File: src/rtl/sevenseg_pkg.sv
// Shared seven-segment definitions: the hex font, the reader FSM state codes,
// the blank bus code and the default digit count.
package sevenseg_pkg;

  localparam int DEFAULT_DIGITS = 4;

  // Active-high segment patterns, gfedcba order (bit0 = a).
  localparam logic [6:0] SEG_0 = 7'h3F;
  localparam logic [6:0] SEG_1 = 7'h06;
  localparam logic [6:0] SEG_2 = 7'h5B;
  localparam logic [6:0] SEG_3 = 7'h4F;
  localparam logic [6:0] SEG_4 = 7'h66;
  localparam logic [6:0] SEG_5 = 7'h6D;
  localparam logic [6:0] SEG_6 = 7'h7D;
  localparam logic [6:0] SEG_7 = 7'h07;
  localparam logic [6:0] SEG_8 = 7'h7F;
  localparam logic [6:0] SEG_9 = 7'h6F;
  localparam logic [6:0] SEG_A = 7'h77;
  localparam logic [6:0] SEG_B = 7'h7C;
  localparam logic [6:0] SEG_C = 7'h39;
  localparam logic [6:0] SEG_D = 7'h5E;
  localparam logic [6:0] SEG_E = 7'h79;
  localparam logic [6:0] SEG_F = 7'h71;

  // All segments off as seen on the active-low bus.
  localparam logic [6:0] BLANK_SEG_N = 7'h7F;

  localparam logic [1:0] ST_IDLE     = 2'd0;
  localparam logic [1:0] ST_SETTLE   = 2'd1;
  localparam logic [1:0] ST_CAPTURED = 2'd2;

  typedef enum logic [1:0] {
    IDLE     = ST_IDLE,
    SETTLE   = ST_SETTLE,
    CAPTURED = ST_CAPTURED
  } state_e;

  // Forward hex-to-segment decode; the reader inverts this table.
  function automatic logic [6:0] seg_encode(input logic [3:0] value);
    case (value)
      4'h0:    return SEG_0;
      4'h1:    return SEG_1;
      4'h2:    return SEG_2;
      4'h3:    return SEG_3;
      4'h4:    return SEG_4;
      4'h5:    return SEG_5;
      4'h6:    return SEG_6;
      4'h7:    return SEG_7;
      4'h8:    return SEG_8;
      4'h9:    return SEG_9;
      4'hA:    return SEG_A;
      4'hB:    return SEG_B;
      4'hC:    return SEG_C;
      4'hD:    return SEG_D;
      4'hE:    return SEG_E;
      default: return SEG_F;
    endcase
  endfunction

endpackage

File: src/rtl/sevenseg_pattern_lookup.sv
// Combinational reverse decode of an active-high gfedcba pattern to its hex
// value; hit is low for any pattern outside the 16-entry font.
module sevenseg_pattern_lookup
  import sevenseg_pkg::*;
(
  input  logic [6:0] pattern,
  output logic       hit,
  output logic [3:0] hex
);

  logic [15:0] match;

  genvar gi;
  generate
    for (gi = 0; gi < 16; gi++) begin : g_match
      assign match[gi] = (pattern == seg_encode(4'(gi)));
    end
  endgenerate

  // Font entries are distinct, so at most one match bit is ever set.
  always_comb begin
    hit = |match;
    hex = 4'h0;
    for (int i = 0; i < 16; i++) begin
      if (match[i]) begin
        hex = 4'(i);
      end
    end
  end

endmodule

File: src/rtl/sevenseg_reader.sv
// Seven-segment bus reader: debounces the multiplexed display lines and stores
// the reverse-decoded value per digit. Option macro: SEVENSEG_READER_BLANK_EN.
module sevenseg_reader
  import sevenseg_pkg::*;
#(
  parameter int K_DIGITS = DEFAULT_DIGITS,
  parameter int K_STABLE = 4
) (
  input  logic                  i_clk,
  input  logic                  i_reset,
  input  logic [6:0]            i_seg_n,
  input  logic [K_DIGITS-1:0]   i_an_n,
  output logic [4*K_DIGITS-1:0] o_hex,
  output logic [K_DIGITS-1:0]   o_valid_mask,
  output logic                  o_err,
  output logic                  o_frame_done
);

  localparam int SW = K_DIGITS + 7;
  localparam int CW = (K_STABLE > 2) ? $clog2(K_STABLE) : 1;
  localparam logic [CW-1:0] CNT_MAX = CW'(K_STABLE - 1);

`ifdef SEVENSEG_READER_BLANK_EN
  localparam logic BLANK_LEGAL = 1'b1;
`else
  localparam logic BLANK_LEGAL = 1'b0;
`endif

  logic [SW-1:0]         sample_reg;
  logic [SW-1:0]         sample_next;
  logic                  changed;
  logic [CW-1:0]         cnt_reg;
  logic [CW-1:0]         cnt_next;
  logic [1:0]            state_reg;
  logic [1:0]            state_next;

  logic [K_DIGITS-1:0]   an_n;
  logic [6:0]            seg_n;
  logic [6:0]            seg;
  logic [K_DIGITS-1:0]   digit_sel;
  logic                  one_hot;
  logic                  commit;

  logic                  lut_hit;
  logic [3:0]            lut_hex;
  logic                  write_hit;
  logic                  write_blank;

  logic [4*K_DIGITS-1:0] hex_reg;
  logic [4*K_DIGITS-1:0] hex_next;
  logic [K_DIGITS-1:0]   mask_reg;
  logic [K_DIGITS-1:0]   mask_next;
  logic [K_DIGITS-1:0]   acc_reg;
  logic [K_DIGITS-1:0]   acc_set;
  logic [K_DIGITS-1:0]   acc_next;
  logic                  err_reg;
  logic                  err_next;
  logic                  frame_reg;
  logic                  frame_next;

  // Stability is judged against the incoming sample so the count restarts on
  // the same edge that captures a new bus value.
  assign sample_next = {i_an_n, i_seg_n};
  assign changed     = (sample_next != sample_reg);

  always_comb begin
    cnt_next = cnt_reg;
    if (changed) begin
      cnt_next = '0;
    end else if (cnt_reg != CNT_MAX) begin
      cnt_next = cnt_reg + 1'b1;
    end
  end

  assign an_n      = sample_reg[SW-1:7];
  assign seg_n     = sample_reg[6:0];
  assign seg       = ~seg_n;
  assign digit_sel = ~an_n;
  assign one_hot   = $onehot(digit_sel);
  assign commit    = (state_reg == ST_SETTLE) && one_hot && (cnt_reg == CNT_MAX);

  // cnt_reg only reads zero on the cycle right after S changed.
  always_comb begin
    state_next = state_reg;
    case (state_reg)
      ST_IDLE: begin
        if (one_hot) state_next = ST_SETTLE;
      end
      ST_SETTLE: begin
        if (!one_hot)    state_next = ST_IDLE;
        else if (commit) state_next = ST_CAPTURED;
      end
      ST_CAPTURED: begin
        if (cnt_reg == '0) state_next = one_hot ? ST_SETTLE : ST_IDLE;
      end
      default: state_next = ST_IDLE;
    endcase
  end

  sevenseg_pattern_lookup u_lookup (
    .pattern (seg),
    .hit     (lut_hit),
    .hex     (lut_hex)
  );

  assign write_hit   = commit & lut_hit;
  assign write_blank = BLANK_LEGAL & commit & ~lut_hit & (seg_n == BLANK_SEG_N);
  assign err_next    = commit & ~lut_hit & ~write_blank;

  genvar gi;
  generate
    for (gi = 0; gi < K_DIGITS; gi++) begin : g_digit
      assign hex_next[4*gi +: 4] = (write_hit & digit_sel[gi]) ? lut_hex : hex_reg[4*gi +: 4];
      assign mask_next[gi] = (write_hit & digit_sel[gi])   ? 1'b1 :
                             (write_blank & digit_sel[gi]) ? 1'b0 : mask_reg[gi];
      assign acc_set[gi]   = acc_reg[gi] | ((write_hit | write_blank) & digit_sel[gi]);
    end
  endgenerate

  // The accumulator never rests at all-ones: completing it clears it at once.
  assign frame_next = (write_hit | write_blank) & (&acc_set);
  assign acc_next   = frame_next ? '0 : acc_set;

  always_ff @(posedge i_clk or posedge i_reset) begin
    if (i_reset) begin
      sample_reg <= '1;
      cnt_reg    <= '0;
      state_reg  <= ST_IDLE;
      hex_reg    <= '0;
      mask_reg   <= '0;
      acc_reg    <= '0;
      err_reg    <= 1'b0;
      frame_reg  <= 1'b0;
    end else begin
      sample_reg <= sample_next;
      cnt_reg    <= cnt_next;
      state_reg  <= state_next;
      hex_reg    <= hex_next;
      mask_reg   <= mask_next;
      acc_reg    <= acc_next;
      err_reg    <= err_next;
      frame_reg  <= frame_next;
    end
  end

  assign o_hex        = hex_reg;
  assign o_valid_mask = mask_reg;
  assign o_err        = err_reg;
  assign o_frame_done = frame_reg;

endmodule
File: config.mk
export PLATFORM = ihp-sg13g2
export DESIGN_NAME = sevenseg_reader
export DESIGN_NICKNAME = d
export VERILOG_FILES = /design/src/rtl/sevenseg_pkg.sv /design/src/rtl/sevenseg_pattern_lookup.sv /design/src/rtl/sevenseg_reader.sv
export SDC_FILE = /design/constraint.sdc
export NUM_CORES = 1
export LEC_CHECK = 0
export ABC_AREA = 1
export BUFFER_PORTS_ARGS = -buffer_cell sg13g2_buf_4
export CORE_MARGIN = 17
export CORE_UTILIZATION = 50
export DETAILED_ROUTE_END_ITERATION = 10
export PLACE_DENSITY_LB_ADDON = 0.1
export SYNTH_ARGS = -nofsm -noshare
export SYNTH_HDL_FRONTEND = slang
export SYNTH_HIERARCHICAL = 1
export SYNTH_SLANG_ARGS = --single-unit
File: constraint.sdc
create_clock -name i_clk -period 1.5 [get_ports i_clk]
set_clock_uncertainty 0.05 [all_clocks]
set_input_delay 0.3 -clock i_clk [delete_from_list [all_inputs] [get_ports i_clk]]
set_output_delay 0.3 -clock i_clk [all_outputs]
set_load 0.1 [all_outputs]
==> metrics.md, run 1 <==
| Metric | Value |
|---|---|
| Run status | finished, final reports clean |
| DR WL Metal4 | 181 microns |
| Normalized max-slew margin | 0.930 |
| First-pass GRT wire length | 10400 microns |
| Die width | 121 microns |
| Core region area | 7190 sq um |
| DRC viols | 0 |
| CP required | 1.57 ns |
| Die height | 121 microns |
| Yosys Warn Count | 4 |
| Final Hold Violating Endpoints | 0 |
| Vias in the first global route | 1798 |
| Crit path max fanout | 7 |
| P_leak | 182 nW |
| Crit path DAT | 1.45 ns |
| Min-Delay Path Class | input port to flip-flop |
| Final Setup Violations | 0 |
| Max VDD drop | 3.02 mV |
| H-Tree Depth | 3 |
| Maximum root-to-sink buffer count | 2 |
| Root buf cell | buf_4 |
| Non-Filler Instances | 327 |
| Final worst path period need | 1.39 ns |
| Syn Nets | 263 |
| Largest net degree at the start of global routing | 9 |
| Routed wl Metal3 | 2830 microns |
| Final setup TNS | 0 ns |
| CTS clk-pin slew, worst paths | 0.05 ns |
| Share of cells above drive strength 1 | 0.278 |
| Post-synthesis sequential area ratio | 0.534 |
| Startpoint Class | flip-flop |
| DR pass1 iterations | 4 |
| Pwr dens | 459 nW/um^2 |
| Worst hold start | i_an_n[0] |
| Initial antenna violation count | 0 |
| Library cells used by synthesis | 26 |
| Avg Inst Size Synth | 15.0 sq um |
| Placed cell count | 303 |
| Row count | 22 |
| Metal2 Wirelength | 3560 microns |
| Via count | 1736 |
| Layout Nets | 335 |
| CP startpoint | sample_reg[6] |
| Fin crit share | 0.924 |
| Ant diodes | 0 |
| Vias per cell | 5.31 |
| Hold Buf Count CTS | 0 |
| Post-Syn Instances | 250 |
| Area delta synth->final | 24.8% |
| I/O Buffers | 34 |
| Worst reg2reg startpoint | sample_reg[6] |
| Cts bufs inserted | 9 |
| GP Congestion | 0.484 |
| Max-fanout violation count | 0 |
| Antenna viol nets, final | 0 |
| Tapcell count | 0 |
| Post-synthesis register bit count | 41 |
| Placed Area | 4420 sq um |
| Final non-filler cell area | 4690 sq um |
| Worst Setup End Kind | flip-flop |
| HPWL after detailed placement | 5050 microns |
| Critical path class | flip-flop to flip-flop |
| Latest clock arrival within the worst-skew pair | 0.23 ns |
| Initial Util | 0.523 |
| I/O pin count | 35 |
| Max Cap Viol | 0 |
| Clk sinks | 41 |
| Fin util | 0.653 |
| GRT overflow | 0 |
| DR iter-0 viols | 58 |
| Die Area | 14600 sq um |
| Gr usage total | 0.0649 |
| CTS tree | done |
| Synthesized cell area | 3760 sq um |
| Pre-CTS setup slack | 0.00888 ns |
| Largest register FFs | 16 |
| Worst-Margin Slew | 0.177 ns |
| Slew Limit Fails | 0 |
| Worst setup margin | 0.114 ns |
| DR WL/cell | 20.1 microns |
| WL final | 6580 microns |
| Fmax | 721 MHz |
-- cells in the final DEF (no fill, tap or decap), types with 3 or more instances in the layout --
master / n
buf_1: 18
buf_4: 47
dfrbpq_2: 7
buf_2: 4
inv_1: 41
xnor2_1: 8
nor2_2: 8
nor2_1: 45
nor3_1: 5
nand3_1: 12
inv_2: 7
o21ai_1: 3
nand2_2: 11
a21oi_1: 22
nand2_1: 28
nand2b_1: 5
dfrbpq_1: 34
-- cells in the mapped netlist --
library cell  number  share of area
a21o_1             1         0.0034
a21oi_1           22          0.053
a221oi_1           1         0.0039
a22oi_1            1         0.0029
and2_1             1         0.0024
dfrbpq_1          41           0.53
inv_1             35          0.051
inv_2              6          0.012
inv_4              2         0.0058
nand2_1           30          0.058
nand2_2            9          0.026
nand2b_1           5          0.012
nand3_1           12          0.029
nand3b_1           2         0.0068
nand4_1            2         0.0058
nor2_1            45          0.087
nor2_2             8          0.023
nor2b_1            2         0.0048
nor2b_2            2         0.0068
nor3_1             5          0.012
nor3_2             2         0.0087
nor4_1             2         0.0058
o21ai_1            3         0.0072
or2_1              2         0.0048
xnor2_1            8          0.031
xor2_1             1         0.0039
-- metal layers --
layer / GRT usage / up-vias / part of all wire
Metal1: - / 965 / -
Metal2: 0.162 / 747 / 0.54
Metal3: 0.104 / 24 / 0.43
Metal4: 0 / 0 / 0.028
Metal5: 0 / - / 0
-- repair_timing --
action                                  4_1_cts  5_1_grt
cloned                                        0        0
pin swaps                                     0        3
endpoints found under the setup margin        5       24
setup buffers                                 0        8
gates resized for setup                       3       10
-- worst max-delay path, cell delays in order (launching register included) --
cell      delay, ns
dfrbpq_2       0.22
buf_4          0.09
inv_4          0.03
nand3_1        0.09
nand2b_1       0.11
nand3_1        0.06
nor2_1         0.07
nand2_2        0.07
inv_2          0.04
nor3_2         0.15
nor2_2         0.08
nor2_2         0.11
and2_1         0.11
-- logic make-up (layout without fill, tap and decap cells) --
group,count (synthesis),count (layout),synth area share
AND/OR/NAND/NOR,129,129,0.293
buffers and inverters,43,120,0.0680
flip-flops,41,41,0.534
AO/OA/AOI/OAI,28,28,0.0704
XOR/XNOR,9,9,0.0347
-- where the power goes --
group	switching [mW]	total (mW)	internal (mW)
logic	0.0819	0.143	0.0615
clock network	0.255	0.489	0.234
registers	0.0220	1.52	1.50
total	0.358	2.16	1.80
-- worst paths after layout --
path / cells past startpoint / slack, ns / to
max: 12 / 0.11 / o_frame_done
min: 2 / 0.14 / sample_reg[7]
max reg2reg: 12 / 0.11 / o_frame_done
min reg2reg: 1 / 0.24 / o_valid_mask[0]
max in group asynchronous: 4 / 0.70 / o_hex[14]
min in group asynchronous: 2 / 0.36 / sample_reg[7]
-- cell type report --
| cell class | instances | area, sq um |
|---|---|---|
| timing repair buffer | 61 | 742 |
| clock inverter | 7 | 38.1 |
| sequential | 41 | 2020 |
| multi-input combinational | 166 | 1500 |
| inverter | 43 | 258 |
| clock buffer | 9 | 131 |
| fill | 375 | 2490 |
-- through the flow --
stage / power, mW / hold WS (ns)
2_1_floorplan: 1.62 / 0.215
3_3_place_gp: 1.67 / 0.226
3_5_place_dp: 1.67 / 0.229
4_1_cts: 2.16 / 0.129
5_1_grt: 2.23 / 0.108
6_report: 2.16 / 0.138
Power figures use the tool's default switching activity.
==> run 2, diff against run 1 <==
--- a/config.mk
+++ b/config.mk
@@ -9,4 +9,6 @@
 export BUFFER_PORTS_ARGS = -buffer_cell sg13g2_buf_4
+export CELL_PAD_IN_SITES_DETAIL_PLACEMENT = 0
+export CELL_PAD_IN_SITES_GLOBAL_PLACEMENT = 1
 export CORE_MARGIN = 17
-export CORE_UTILIZATION = 50
+export CORE_UTILIZATION = 44
 export DETAILED_ROUTE_END_ITERATION = 10
==> constraint.sdc (replaced) <==
create_clock -name i_clk -period 1.5 [get_ports i_clk]
set_clock_uncertainty 0.05 [all_clocks]
set_input_delay 0.45 -clock i_clk [delete_from_list [all_inputs] [get_ports i_clk]]
set_output_delay 0.45 -clock i_clk [all_outputs]
set_load 0.1 [all_outputs]
==> run 2 against run 1 <==
Effect of this change: combinational power fell by 3%; global-route usage decreased by 0.68 points; setup slack worse by 0.025 ns; non-clock buffer count is the same.
==> metrics.md, run 2 (synthesis results as in run 1) <==
| Metric | Value |
|---|---|
| Vias per cell | 5.28 (-0.52%) |
| GP Congestion | 0.482 (-0.50%) |
| CP top delay family | simple AND/OR/NAND/NOR gates |
| DRC viols | 0 (unchanged) |
| CTS clk-pin slew, worst paths | 0.05 ns (about the same) |
| Largest net degree at the start of global routing | 9 (unchanged) |
| Final Hold Violating Endpoints | 0 (unchanged) |
| Global Route Metal4 Usage | 0 (unchanged) |
| Max VDD drop | 4.68 mV (+55%) |
| P_leak | 234 nW (+28%) |
| Min-Delay Path Class | flip-flop to flip-flop |
| HPWL after detailed placement | 5010 microns (-0.80%) |
| H-Tree Depth | 3 (unchanged) |
| Metal3 usage | 0.0944 (-0.0100) |
| Final Setup Violations | 0 (unchanged) |
| Vias in the first global route | 1772 (-1.4%) |
| Clk sinks | 41 (unchanged) |
| Antenna viol nets, final | 0 (unchanged) |
| Initial antenna violation count | 0 (unchanged) |
| Fmax | 708 MHz (-1.8%) |
| DR pass1 iterations | 4 (unchanged) |
| Root buf cell | buf_4 |
| Ant diodes | 0 (unchanged) |
| Final Power | 2.16 mW (about the same) |
| Max Cap Viol | 0 (unchanged) |
| Die Area | 16000 sq um (+9.7%) |
| Crit path max fanout | 6 (-1) |
| Row count | 23 (+4.5%) |
| Gr usage total | 0.0581 (-0.00679) |
| Worst-Margin Slew | 0.236 ns (+0.0595 ns) |
| Fin crit share | 0.941 (+0.0168) |
| Final worst path period need | 1.41 ns (+0.0252 ns) |
| Critical path's most frequent cell | nor2_2 |
| Share of cells above drive strength 1 | 0.284 (+0.00612) |
| I/O pin count | 35 (unchanged) |
| Die width | 126 microns (+4.7%) |
| First-pass GRT wire length | 10200 microns (-1.8%) |
| CTS tree | done |
| Commonest non-fill, non-tap cell in the layout | buf_4 |
| Worst Setup End Kind | flip-flop |
| Layout Nets | 335 (unchanged) |
| Reg area | 2020 sq um (unchanged) |
| Commonest cells after routing, fill and taps aside | 45 x buf_4, 41 x inv_1, 41 x nor2_1 |
| Largest register FFs | 16 (unchanged) |
| Slew Limit Fails | 0 (unchanged) |
| Tapcell count | 0 (unchanged) |
| Normalized max-slew margin | 0.906 (-0.0237) |
| Worst path max stage delay | 0.22 ns (about the same) |
| Die height | 126 microns (+4.7%) |
| Sw frac | 0.168 (+0.00124) |
| Cts bufs inserted | 9 (unchanged) |
| Crit path DAT | 1.47 ns (+0.02 ns) |
| FILL cells | 451 (+20%) |
| WL final | 6440 microns (-2.1%) |
| CP required | 1.56 ns (about the same) |
| Via count | 1727 (-0.52%) |
| DR WL/cell | 19.7 microns (-2.1%) |
| Startpoint Class | flip-flop |
| Core region area | 8010 sq um (+12%) |
| Area occupied by multi-input gates | 1520 sq um (+0.96%) |
| Initial Util | 0.469 (-0.0541) |
| Cells along the critical path | buf_4, inv_4, nand3_1, nand2b_1, nand3_1, nor2_2, nand2_2, inv_2, nor3_2, nor2_2, nor2_2, and2_1 |
| Critical path class | flip-flop to flip-flop |
| Non-Filler Instances | 327 (unchanged) |
| Area delta synth->final | 25.2% |
| I/O Buffers | 34 (unchanged) |
| GRT overflow | 0 (unchanged) |
| P_sw | 361 uW (+0.79%) |
| WP buf/inv | 3 (unchanged) |
| Most Crowded Layer GR | Metal2 |
| Max-fanout violation count | 0 (unchanged) |
| Run status | finished, final reports clean |
| GR Util Metal2 | 0.143 (-0.0182) |
| Latest clock arrival within the worst-skew pair | 0.23 ns (about the same) |
| Pint | 1.79 mW (-0.11%) |
| Pwr dens | 458 nW/um^2 (-0.26%) |
| DR iter-0 viols | 78 (+34%) |
| Clock power share | 0.230 (+0.003) |
| Combinational share of power | 0.064 (-0.003) |
| Slowest CP cell | dfrbpq_2 |
| Maximum root-to-sink buffer count | 2 (unchanged) |
| Placed cell count | 298 (-1.7%) |
| Sequential share of power | 0.706 (about the same) |
-- run 2: cell types whose count changed in the layout (fill, tap and decap cells not counted) --
cell	previous run	this run
buf_1	18	20
buf_2	4	3
buf_4	47	45
buf_8	1	2
nor2_1	45	41
nor2_2	8	12
-- run 2: through the flow --
| step | hold slack [ns] | utilization | area, sq um | worst slack (ns) | TNS (ns) |
|---|---|---|---|---|---|
| 6_report | 0.242 | 0.588 | 4710 | 0.0886 | 0 |
| 4_1_cts | 0.244 | 0.569 | 4560 | 0.00280 | 0 |
| 2_1_floorplan | 0.215 | - | 3760 | 0.0778 | 0 |
| 5_1_grt | 0.258 | 0.588 | 4710 | -0.0297 | -0.0713 |
| 3_3_place_gp | 0.227 | 0.548 | 4390 | -0.0152 | -0.0422 |
| 3_5_place_dp | 0.230 | 0.548 | 4390 | -0.0249 | -0.0814 |
-- run 2: layer usage --
metal / part of all wire / routed length [microns]
Metal2: 0.52 / 3350
Metal3: 0.46 / 2930
Metal4: 0.024 / 154
Metal5: 0 / 0
-- run 2: path summary, 6_finish.rpt --
| path | startpoint | endpoint | slack (ns) | cells past startpoint |
|---|---|---|---|---|
| worst max-delay path | sample_reg[6] | o_frame_done | 0.09 | 12 |
| worst min-delay path | o_valid_mask[0] | o_valid_mask[0] | 0.24 | 1 |
| worst max register to register | sample_reg[6] | o_frame_done | 0.09 | 12 |
| worst min register to register | o_valid_mask[0] | o_valid_mask[0] | 0.24 | 1 |
| max in group asynchronous | i_reset | o_hex[6] | 0.61 | 3 |
| min in group asynchronous | i_reset | sample_reg[7] | 0.48 | 2 |
-- run 2: power by group through the flow --
stage | clock [mW] | combinational (mW) | sequential, mW
floorplan | 0 | 0.0855 | 1.53
global placement | 0 | 0.129 | 1.54
detailed placement | 0 | 0.129 | 1.54
CTS | 0.508 | 0.130 | 1.52
global route | 0.559 | 0.153 | 1.52
finish | 0.496 | 0.138 | 1.52
-- run 2: timing repair --
item,CTS,global route
gates resized for setup,2,16
pin swaps,0,7
setup endpoints to repair,11,22
setup buffers,0,13
hold buffers,0,0
-- run 2: layout make-up --
type / count / area share
multi-input combinational: 166 / 0.323
clock inverter: 7 / 0.00809
timing repair buffer: 61 / 0.158
sequential: 41 / 0.429
inverter: 43 / 0.0547
clock buffer: 9 / 0.0277
